### src/rtl/video_sram_arbiter_pkg.sv
// Shared definitions for the video SRAM port-0 arbiter: state encoding,
// default row width and the macro-select bit position.
package video_sram_arbiter_pkg;

   localparam int VIDEO_SRAM_ADDRESS_SIZE = 9;

   typedef enum logic [1:0] {
      IDLE    = 2'd0,
      ACCESS  = 2'd1,
      RESPOND = 2'd2
   } arb_state_e;

   // The macro-select bit sits directly above the row bits of a requester address.
   function automatic int macro_sel_bit(input int sram_address_size);
      return sram_address_size;
   endfunction

endpackage

### src/rtl/video_rr_picker2.sv
// Two-way grant picker. With ARBITER_ROUND_ROBIN_EN defined a lastGrant bit
// breaks ties in favour of the other requester; otherwise requester 0 always wins.
module video_rr_picker2 (
   input  logic clk_i,
   input  logic rst_i,
   input  logic valid0_i,
   input  logic valid1_i,
   input  logic update_i,
   output logic grant_o,
   output logic any_o
);

   assign any_o = valid0_i | valid1_i;

`ifdef ARBITER_ROUND_ROBIN_EN
   logic last_grant_q;
   logic last_grant_d;

   always_comb begin
      if (valid0_i && valid1_i) grant_o = ~last_grant_q;
      else                      grant_o = valid1_i;
   end

   assign last_grant_d = update_i ? grant_o : last_grant_q;

   // Reset to 1 so requester 0 takes the first tie.
   always_ff @(posedge clk_i) begin
      if (rst_i) last_grant_q <= 1'b1;
      else       last_grant_q <= last_grant_d;
   end
`else
   logic unused_ok;
   assign unused_ok = &{1'b0, clk_i, rst_i, update_i};
   assign grant_o   = valid1_i & ~valid0_i;
`endif

endmodule

### src/rtl/video_sram_arbiter.sv
// Shares SRAM port 0 of the video macro pair between two requesters with an
// IDLE/ACCESS/RESPOND sequencer. Tie-break mode: ARBITER_ROUND_ROBIN_EN.
module video_sram_arbiter
   import video_sram_arbiter_pkg::*;
#(
   parameter int SRAM_ADDRESS_SIZE = VIDEO_SRAM_ADDRESS_SIZE,
   parameter int ADDRESS_BITS      = SRAM_ADDRESS_SIZE + 1
) (
   input  logic                         wb_clk_i,
   input  logic                         wb_rst_i,
   // Handshake: reqN_valid is held with stable fields until the one-cycle
   // reqN_ack; fields are latched in IDLE, so they may change after ACCESS.
   input  logic                         req0_valid,
   input  logic                         req0_we,
   input  logic [ADDRESS_BITS-1:0]      req0_address,
   input  logic [3:0]                   req0_wmask,
   input  logic [31:0]                  req0_dataWrite,
   output logic                         req0_ack,
   output logic [31:0]                  req0_dataRead,
   output logic                         req0_busy,
   input  logic                         req1_valid,
   input  logic                         req1_we,
   input  logic [ADDRESS_BITS-1:0]      req1_address,
   input  logic [3:0]                   req1_wmask,
   input  logic [31:0]                  req1_dataWrite,
   output logic                         req1_ack,
   output logic [31:0]                  req1_dataRead,
   output logic                         req1_busy,
   output logic [1:0]                   sram_csb0,
   output logic                         sram_web0,
   output logic [3:0]                   sram_wmask0,
   output logic [SRAM_ADDRESS_SIZE-1:0] sram_addr0,
   output logic [31:0]                  sram_din0,
   input  logic [63:0]                  sram_dout0,
   output logic [1:0]                   dbg_state_o
);

   localparam int MSEL = macro_sel_bit(SRAM_ADDRESS_SIZE);

   arb_state_e                   state_q;
   logic [1:0]                   csb_q;
   logic                         web_q;
   logic [3:0]                   wmask_q;
   logic [SRAM_ADDRESS_SIZE-1:0] addr_q;
   logic [31:0]                  din_q;
   logic [1:0]                   ack_q;
   logic                         grant_q;
   logic                         we_q;
   logic                         macro_q;

   logic                    grant;
   logic                    any_req;
   logic                    leave_idle;
   logic                    sel_we;
   logic [ADDRESS_BITS-1:0] sel_address;
   logic [3:0]              sel_wmask;
   logic [31:0]             sel_data;
   logic [31:0]             read_half;

   assign leave_idle = (state_q == IDLE) && any_req;

   video_rr_picker2 u_picker (
      .clk_i    (wb_clk_i),
      .rst_i    (wb_rst_i),
      .valid0_i (req0_valid),
      .valid1_i (req1_valid),
      .update_i (leave_idle),
      .grant_o  (grant),
      .any_o    (any_req)
   );

   assign sel_we      = grant ? req1_we        : req0_we;
   assign sel_address = grant ? req1_address   : req0_address;
   assign sel_wmask   = grant ? req1_wmask     : req0_wmask;
   assign sel_data    = grant ? req1_dataWrite : req0_dataWrite;

   always_ff @(posedge wb_clk_i) begin
      if (wb_rst_i) begin
         state_q <= IDLE;
         csb_q   <= 2'b11;
         web_q   <= 1'b1;
         wmask_q <= 4'b0000;
         addr_q  <= '0;
         din_q   <= '0;
         ack_q   <= 2'b00;
         grant_q <= 1'b0;
         we_q    <= 1'b0;
         macro_q <= 1'b0;
      end else begin
         case (state_q)
            IDLE: begin
               if (any_req) begin
                  grant_q <= grant;
                  we_q    <= sel_we;
                  macro_q <= sel_address[MSEL];
                  csb_q   <= sel_address[MSEL] ? 2'b01 : 2'b10;
                  web_q   <= ~sel_we;
                  wmask_q <= sel_wmask;
                  addr_q  <= sel_address[SRAM_ADDRESS_SIZE-1:0];
                  din_q   <= sel_data;
                  state_q <= ACCESS;
               end
            end
            ACCESS: begin
               csb_q   <= 2'b11;
               web_q   <= 1'b1;
               wmask_q <= 4'b0000;
               ack_q   <= grant_q ? 2'b10 : 2'b01;
               state_q <= RESPOND;
            end
            RESPOND: begin
               ack_q   <= 2'b00;
               state_q <= IDLE;
            end
            default: state_q <= IDLE;
         endcase
      end
   end

   // The macro returns data the cycle after its select, i.e. while ack is high.
   assign read_half = macro_q ? sram_dout0[63:32] : sram_dout0[31:0];

   assign req0_ack      = ack_q[0];
   assign req1_ack      = ack_q[1];
   assign req0_dataRead = (ack_q[0] && !we_q) ? read_half : 32'h0;
   assign req1_dataRead = (ack_q[1] && !we_q) ? read_half : 32'h0;
   assign req0_busy     = req0_valid & ~ack_q[0];
   assign req1_busy     = req1_valid & ~ack_q[1];

   assign sram_csb0   = csb_q;
   assign sram_web0   = web_q;
   assign sram_wmask0 = wmask_q;
   assign sram_addr0  = addr_q;
   assign sram_din0   = din_q;
   assign dbg_state_o = state_q;

endmodule

### config.mk
export PLATFORM = ihp-sg13g2
export DESIGN_NAME = video_sram_arbiter
export DESIGN_NICKNAME = d
export VERILOG_FILES = /design/src/rtl/video_sram_arbiter_pkg.sv /design/src/rtl/video_rr_picker2.sv /design/src/rtl/video_sram_arbiter.sv
export SDC_FILE = /design/constraint.sdc
export NUM_CORES = 1
export LEC_CHECK = 0
export ABC_AREA = 1
export BUFFER_PORTS_ARGS = -buffer_cell sg13g2_buf_2
export CORE_MARGIN = 20
export CORE_UTILIZATION = 50
export CTS_CLUSTER_SIZE = 8
export DETAILED_ROUTE_END_ITERATION = 10
export PLACE_DENSITY = 0.89
export SYNTH_ARGS = -nofsm -noshare
export SYNTH_HDL_FRONTEND = slang
export SYNTH_SLANG_ARGS = --single-unit
### constraint.sdc
create_clock -name wb_clk_i -period 1.41 [get_ports wb_clk_i]
set_input_delay 0.0705 -clock wb_clk_i [delete_from_list [all_inputs] [get_ports wb_clk_i]]
set_output_delay 0.0705 -clock wb_clk_i [all_outputs]
set_load 0.02 [all_outputs]
==> results of run 1 <==
Yosys cell counts, types with 6 or more instances:
| cell type | number | share of area |
|---|---|---|
| nor2_1 | 71 | 0.071 |
| dfrbpq_1 | 55 | 0.37 |
| o21ai_1 | 36 | 0.045 |
| nand3_1 | 52 | 0.065 |
| buf_8 | 12 | 0.039 |
| nand2b_1 | 33 | 0.041 |
| a21oi_2 | 10 | 0.020 |
| buf_4 | 6 | 0.012 |
| inv_1 | 10 | 0.0075 |
| nand2_2 | 33 | 0.050 |
| buf_2 | 16 | 0.020 |
| nand2_1 | 162 | 0.16 |
| a21oi_1 | 36 | 0.045 |
layout make-up:
class,count,area share
Clock buffer,9,0.01300
Clock inverter,1,0.0005415
Inverter,13,0.01173
Multi-Input combinational cell,440,0.3677
Sequential cell,55,0.2680
Tie cell,55,0.03971
Timing Repair Buffer,340,0.2993
final timing paths:
check / startpoint / to / slack (ns) / cells after the start
setup reg to reg: dbg_state_o[1] / sram_addr0[2] / 0.24 / 6
hold reg to reg: sram_wmask0[0] / sram_wmask0[0] / 0.30 / 2
hold / removal: req0_wmask[1] / sram_wmask0[1] / 0.09 / 5
setup / recovery: macro_q / req1_dataRead[27] / 0.14 / 6
registers in the layout (all words and copies together), names as in the netlist:
name         count
sram_din0       32
sram_addr0       9
sram_wmask0      4
ack_q            2
dbg_state_o      2
sram_csb0        2
grant_q          1
macro_q          1
sram_web0        1
we_q             1
critical path, cell delays in order, from the launching register on:
cell      delay (ns)
dfrbpq_1        0.18
inv_1           0.11
buf_1           0.16
buf_1           0.17
o21ai_1         0.12
nor2_1          0.11
buf_2           0.13
per-stage QoR:
stage	cell area [µm²]	cells	hold slack (ns)
2_1_floorplan	7630	605	0.1412
3_3_place_gp	9912	903	0.2807
3_5_place_dp	9912	903	0.2844
4_1_cts	10050	913	0.07400
5_1_grt	10050	913	0.08368
6_report	10050	913	0.08922
logic make-up (layout without fill, tap and decap cells):
family | count (synthesis) | count (layout) | synth area share
flip-flops | 55 | 55 | 0.3723
AO/OA/AOI/OAI | 82 | 82 | 0.1103
buffers and inverters | 55 | 363 | 0.1166
other | 1 | 55 | 0.001003
AND/OR/NAND/NOR | 358 | 358 | 0.3998
per-layer routing:
metal | wire length (µm) | global-route usage | vias up
Metal2 | 11170 | 0.2832 | 2146
Metal4 | 945 | 0.005117 | 0
Metal5 | 0 | 0 | -
Metal1 | - | - | 2468
Metal3 | 10800 | 0.1859 | 152
power groups by stage:
stage / clock network [µW] / logic (µW) / registers, µW
final: 550 / 1000 / 2300
after global placement: 0 / 954 / 2320
after detailed placement: 0 / 989 / 2330
after global routing: 621 / 1090 / 2310
after floorplan: 0 / 596 / 2380
after CTS: 576 / 992 / 2300
repair_timing:
| action | CTS | global route |
|---|---|---|
| setup endpoints to repair | 0 | 8 |
| gates resized for setup | 0 | 1 |
| setup buffers | 0 | 0 |
==> metrics, run 1 <==
Primary FF master, synth dfrbpq_1; Max Slew Vio Count 0; synth warn 1; DRC 0; routed via count 4766; Core Box Area 14060 µm²; # rows 31; Max Root-Sink Buffers 2; register share of total power 0.597; number of DRC markers in iteration 0 244; starting density of the core 0.5147; initial antenna violation count 0; Antenna Violating Nets Remaining 0; Final Core Density 0.7148; total grt overflow 0; Worst-path clk slew 0.05 ns; root buffer cell buf_4; post-synthesis cell count 551; Total GRT Usage 0.1156; Top Ports 280; Setup crit end kind output port; Tot Pwr 3850 µW; internal power 2895 µW; CTS tree done; die height 160.3 µm; Die ar. 25700 µm²; Seq cells post-synth 55; synthesized cell area 7238 µm²; P_sw 955.1 µW; Routed wire per std cell 25.10 µm; Setup Viol. Count Final 0; pre-CTS setup slack 0.2222 ns; Max-Cap Viols 0; CTS sink cnt 55; RSZ-0062 raised after global routing no; Slew Limit Headroom 0.9015; leakage power 0.3122 µW; most common cell after layout, fill and taps aside buf_2; post-layout min period 1.274 ns; clock network power share 0.143; DP HPWL 20190 µm; Port Buffers 279; pin count of the biggest net entering global routing 9; commonest cells after routing, fill and taps aside 285 x buf_2, 161 x nand2_1, 71 x nor2_1; status finished, final reports clean; fin worst setup slack 0.1360 ns; Fillers 716; count of unique library cells instantiated by Yosys 22; Final Skew 0.004787 ns; Die W 160.3 µm; Seq/Total Area, Yosys 0.3723; largest driver fanout on the critical path 7; Tightest Hold Check Type primary input to register; Layout area overhead 38.88%; Vias/cell 5.220; CTS Hold Bufs 0; share of layout cells above drive strength 1 0.3812; Syn Area/Cell 13.14 µm²; Sw Share 0.2481; power density cells 383.0 nW/µm²; drt first pass iters 4; NumNets Final 1076; Logic pwr share 0.260; GP Congestion 0.6346; clock buffer count from CTS 9; Well Taps 0; WP data required 1.34 ns; register area 2694 µm²; Achievable Freq 0.7849 GHz; crit share post-route 0.9035; Total Wirelength 22920 µm; htree depth 3; worst-margin pin slew 0.2471 ns; Worst-Skew Late Latency 0.23 ns; VDD IR-drop max 12.92 mV; CP Class register to output port; multi-input gate area in the final layout 3696 µm²; pins over their fanout limit 0; endpoints failing hold 0; WP data arrival 1.20 ns; setup_tns 0 ns; vias in the first global route 4769; first-pass GRT wire length 33620 µm; ant diodes 0; crit start category register
Note: power is estimated with default switching activity, not from simulation.
==> run 2, diff against run 1 <==
--- a/config.mk
+++ b/config.mk
@@ -8,10 +8,10 @@
 export ABC_AREA = 1
 export BUFFER_PORTS_ARGS = -buffer_cell sg13g2_buf_2
 export CORE_MARGIN = 20
-export CORE_UTILIZATION = 50
+export CORE_UTILIZATION = 49
 export CTS_CLUSTER_SIZE = 8
 export DETAILED_ROUTE_END_ITERATION = 10
-export PLACE_DENSITY = 0.89
+export PLACE_DENSITY = 0.88
 export SYNTH_ARGS = -nofsm -noshare
 export SYNTH_HDL_FRONTEND = slang
 export SYNTH_SLANG_ARGS = --single-unit
==> run 2 against run 1 <==
Net effect:
- sequential share of layout area barely moved
- first-iteration DRC count rose by 3.7%
- global-route usage fell by 0.11 points
- maximum frequency fell by 0.34%
- die area rose by 1.5%
- core utilization fell by 0.49 points
- clock skew fell by 0.00069 ns
- largest power group unchanged
==> metrics, run 2 (synthesis results as in run 1) <==
Setup Viol. Count Final 0; crit start category register; Die W 161.5 µm; starting density of the core 0.5106; vias in the first global route 4744; fin worst setup slack 0.1316 ns; Total Wirelength 22690 µm; crit share post-route 0.9067; ant diodes 0; routed via count 4688; share of layout cells above drive strength 1 0.3777; clock buffer count from CTS 9; VDD IR-drop max 5.919 mV; power density cells 383.6 nW/µm²; Worst-Skew Late Latency 0.23 ns; die height 161.5 µm; R2R Path End sram_addr0[3]; RSZ-0062 raised after global routing no; first-pass GRT wire length 33620 µm; Reg2Reg Depth 6; WP data required 1.34 ns; CTS sink cnt 55; Routed wire per std cell 24.77 µm; Tightest Hold Check Type primary input to register; pins over their fanout limit 0; setup_tns 0 ns; status finished, final reports clean; Final Skew 0.004101 ns; drt first pass iters 4; htree depth 3; Max Slew Vio Count 0; # rows 31; CP Class register to output port; Die ar. 26090 µm²; CTS tree done; NumNets Final 1079; Tot Pwr 3860 µW; GP Congestion 0.6253; flop-to-flop setup slack 0.28 ns; Top Ports 280; initial antenna violation count 0; total grt overflow 0; most common cell after layout, fill and taps aside buf_2; commonest cells after routing, fill and taps aside 285 x buf_2, 162 x nand2_1, 71 x nor2_1; crit path from macro_q; max reg flops 32; pre-CTS setup slack 0.2598 ns; Setup crit end kind output port; leakage power 0.3220 µW; endpoints failing hold 0; root buffer cell buf_4; worst-margin pin slew 0.2427 ns; pin count of the biggest net entering global routing 9; DRC 0; Finished Layout Cells 916; Setup crit end req1_dataRead[27]; Max-Cap Viols 0; WP data arrival 1.21 ns; DP HPWL 19920 µm; Worst-path clk slew 0.05 ns; Antenna Violating Nets Remaining 0; Layout area overhead 39.03%; Core Box Area 14170 µm²; Well Taps 0; launching point of the worst reg2reg path dbg_state_o[1]; Vias/cell 5.118; Port Buffers 279; number of DRC markers in iteration 0 253; Fillers 710; largest driver fanout on the critical path 7; Slew Limit Headroom 0.9032; Achievable Freq 0.7822 GHz; Max Root-Sink Buffers 2; placed cells 905; Total GRT Usage 0.1144; post-layout min period 1.278 ns
[run 2: critical path: stages (launching register included)]
cell and delay (ns):
dfrbpq_1 0.18, inv_1 0.10, buf_1 0.17, buf_1 0.17
o21ai_1 0.15, nor2_1 0.09, buf_2 0.12
[run 2: through the flow]
| step | instance area, µm² | hold WS [ns] | util |
|---|---|---|---|
| finish | 10060 | 0.08049 | 0.7099 |
| global route | 10060 | 0.07466 | 0.7099 |
| CTS | 10060 | 0.07112 | 0.7097 |
| detailed placement | 9907 | 0.2336 | 0.6989 |
| global placement | 9907 | 0.2282 | 0.6989 |
| floorplan | 7630 | 0.1412 | - |
[run 2: where the power goes]
part / total [µW] / switching (µW) / internal [µW]
clock: 569 / 331 / 238
combinational: 995 / 594 / 401
sequential: 2300 / 45.2 / 2250
total: 3860 / 970 / 2890
[run 2: what timing repair did]
action / in CTS / in global routing
gates resized for setup: 0 / 2
endpoints found under the setup margin: 0 / 10
hold buffers: 1 / 0
setup buffers: 0 / 0
endpoints found under the hold margin: 3 / 0
[run 2: worst min path at each step]
stage,from,to,slack [ns],cells past startpoint
floorplan,wb_rst_i,dbg_state_o[0],0.14,1
global placement,wb_rst_i,sram_din0[7],0.23,2
detailed placement,wb_rst_i,sram_din0[10],0.23,2
CTS,req0_wmask[0],sram_wmask0[0],0.07,5
global route,req0_dataWrite[10],sram_din0[10],0.07,5
finish,req0_dataWrite[10],sram_din0[10],0.08,5
[run 2: routing by layer]
layer,GRT usage,share of wire,up-vias,wire length (µm)
Metal1,-,-,2470,-
Metal2,0.2842,0.50,2104,11310
Metal3,0.1850,0.48,112,10840
Metal4,0,0.023,2,531
Metal5,0,0.00018,-,4
[run 2: cell type report]
type,instances,area (µm²),area share
inverters,13,117.9,0.01172
clock inverters,1,5.443,0.0005409
tie cells,55,399.2,0.03967
repair buffers,343,3023,0.3004
clock buffers,9,130.6,0.01298
multi-input cells,440,3692,0.3669
flip-flops and latches,55,2694,0.2678
==> run 3, diff against run 2 <==
--- a/config.mk
+++ b/config.mk
@@ -8,10 +8,12 @@
 export ABC_AREA = 1
 export BUFFER_PORTS_ARGS = -buffer_cell sg13g2_buf_2
 export CORE_MARGIN = 20
-export CORE_UTILIZATION = 49
+export CORE_UTILIZATION = 42
 export CTS_CLUSTER_SIZE = 8
 export DETAILED_ROUTE_END_ITERATION = 10
-export PLACE_DENSITY = 0.88
+export GPL_TIMING_DRIVEN = 0
+export PLACE_DENSITY = 0.8
+export REMOVE_ABC_BUFFERS = 1
 export SYNTH_ARGS = -nofsm -noshare
 export SYNTH_HDL_FRONTEND = slang
 export SYNTH_SLANG_ARGS = --single-unit
==> constraint.sdc (replaced) <==
create_clock -name wb_clk_i -period 1.1 [get_ports wb_clk_i]
set_input_delay 0.055 -clock wb_clk_i [delete_from_list [all_inputs] [get_ports wb_clk_i]]
set_output_delay 0.055 -clock wb_clk_i [all_outputs]
set_load 0.02 [all_outputs]
==> run 3 against run 2 <==
Net effect:
- the flow now finishes with violations (negative setup slack)
- clock-buffer cell count stayed put
- clock skew hardly changed
- final area is 3.8% higher
- non-clock buffer count is 3 higher
- clock power is 27% higher
- cell count is 0.33% higher
- register-to-register slack worse by 0.19 ns
- worst setup slack worse by 0.16 ns
- flip-flop and latch count stayed put
- critical path type unchanged
- critical endpoint is now req1_dataRead[8]
==> metrics, run 3 (synthesis results as in run 1) <==
Sw Share 0.2500; Setup crit end kind output port; Max Root-Sink Buffers 2; Largest delay share family, worst path buffers and inverters; total grt overflow 0; Achievable Freq 0.8844 GHz; max reg flops 32; Total GRT Usage 0.1049; Max Slew Vio Count 0; Routed wire per std cell 25.99 µm; fin worst setup slack -0.03073 ns; NumNets Final 1082; CTS Hold Bufs 0; Fillers 954; worst-margin pin slew 0.2559 ns; CP Class register to output port; status finished, violations left; WP data required 1.04 ns; Die W 171.3 µm; hold_sp req0_wmask[0]; htree depth 3; Layout area overhead 44.35%; Antenna Violating Nets Remaining 0; endpoints failing hold 0; root buffer cell buf_4; Final Skew 0.003789 ns; crit path buf inv count 4; Total Wirelength 23880 µm; share of layout cells above drive strength 1 0.4146; Well Taps 0; Tightest Hold Check Type primary input to register; register share of total power 0.578; Worst-path clk slew 0.05 ns; launching point of the worst reg2reg path dbg_state_o[0]; VDD IR-drop max 6.818 mV; failing checks negative setup slack; pins over their fanout limit 0; vias in the first global route 4699; crit start category register; commonest cells after routing, fill and taps aside 288 x buf_2, 160 x nand2_1, 69 x nor2_1; Port Buffers 279; most common cell after layout, fill and taps aside buf_2; slowest stage cell, crit path dfrbpq_2; Logic pwr share 0.281; power density cells 488.1 nW/µm²; CTS tree done; first-pass GRT wire length 33730 µm; drt first pass iters 5; routed via count 4669; die height 171.3 µm; DP HPWL 20290 µm; cell chain of the critical path inv_8 > buf_16 > buf_16 > o21ai_1 > nor2_1 > buf_2; clock network power share 0.141; cell mode on critical path buf_16; number of DRC markers in iteration 0 227; Setup Viol. Count Final 2; WP data arrival 1.08 ns; # rows 34; GP Congestion 0.6111; Top Ports 280; Tot Pwr 5100 µW; Vias/cell 5.081; Crit path largest cell delay 0.22 ns; crit path from macro_q; initial antenna violation count 0; ant diodes 0; starting density of the core 0.4298; pre-CTS setup slack -0.8770 ns; pin count of the biggest net entering global routing 9; Slew Limit Headroom 0.8980; Worst-Skew Late Latency 0.23 ns; crit share post-route 1.028; RSZ-0062 raised after global routing yes; P_sw 1275 µW; Core Box Area 16840 µm²; largest driver fanout on the critical path 8; Max-Cap Viols 0; leakage power 0.4630 µW; clock buffer count from CTS 9; internal power 3824 µW; Die ar. 29330 µm²; CTS sink cnt 55; post-layout min period 1.131 ns; DRC 0
run 3: cell count changes in the layout (fill, tap and decap cells not counted), moves of 3 or more:
cell / previous run / this run
buf_2: 285 / 288
buf_8: 0 / 8
buf_1: 56 / 34
buf_16: 0 / 3
dfrbpq_2: 0 / 3
dfrbpq_1: 55 / 52
buf_4: 10 / 22
run 3: final timing paths:
path,end,slack (ns),depth (start not counted)
max,req1_dataRead[8],-0.03,6
min,sram_wmask0[0],0.07,5
max reg2reg,sram_din0[13],0.09,8
min reg2reg,sram_wmask0[0],0.30,2
run 3: worst reg2reg max path, stage delays in order (launching register included):
cell and delay (ns):
dfrbpq_2 0.21, nor2_2 0.07, nand2_2 0.07, buf_8 0.11, inv_16 0.04, buf_2 0.10
buf_4 0.13, nand2_2 0.06, a21oi_1 0.08
run 3: final cells by class:
cell class | count | area [µm²] | area share
Multi-Input combinational cell | 440 | 3707 | 0.3548
Tie cell | 55 | 399.2 | 0.03821
Sequential cell | 55 | 2700 | 0.2584
Clock inverter | 1 | 5.443 | 0.0005210
Timing Repair Buffer | 346 | 3373 | 0.3229
Clock buffer | 9 | 130.6 | 0.01250
Inverter | 13 | 132.5 | 0.01268
run 3: routing by layer:
layer / vias up / global-route usage / wire length, µm
Metal5: - / 0 / 0
Metal4: 0 / 0 / 510
Metal3: 94 / 0.1952 / 12690
Metal2: 2089 / 0.2269 / 10680
Metal1: 2486 / - / -
run 3: stage by stage:
| stage | hold slack [ns] | instances | util | TNS [ns] | cell area [µm²] |
|---|---|---|---|---|---|
| 6_report | 0.07109 | 919 | 0.6203 | -0.03528 | 10450 |
| 2_1_floorplan | 0.1049 | 563 | - | -11.34 | 6904 |
| 5_1_grt | 0.06405 | 919 | 0.6203 | -0.4105 | 10450 |
| 4_1_cts | 0.05675 | 919 | 0.6054 | -0.09897 | 10200 |
| 3_5_place_dp | 0.2828 | 911 | 0.5900 | -26.20 | 9936 |
| 3_3_place_gp | 0.2808 | 842 | 0.5602 | -60.28 | 9435 |
run 3: timing repair:
item / in CTS / in global routing
resized for setup: 45 / 38
setup buffers: 2 / 1
pin swaps: 2 / 6
endpoints found under the setup margin: 109 / 90
endpoints found under the hold margin: 0 / 0
run 3: power by group through the flow:
| stage | logic (µW) | clock network (µW) | registers (µW) |
|---|---|---|---|
| finish | 1430 | 721 | 2950 |
| global route | 1550 | 810 | 2950 |
| CTS | 1330 | 738 | 2940 |
| detailed placement | 1280 | 0 | 2980 |
| global placement | 1190 | 0 | 2970 |
| floorplan | 559 | 0 | 3050 |
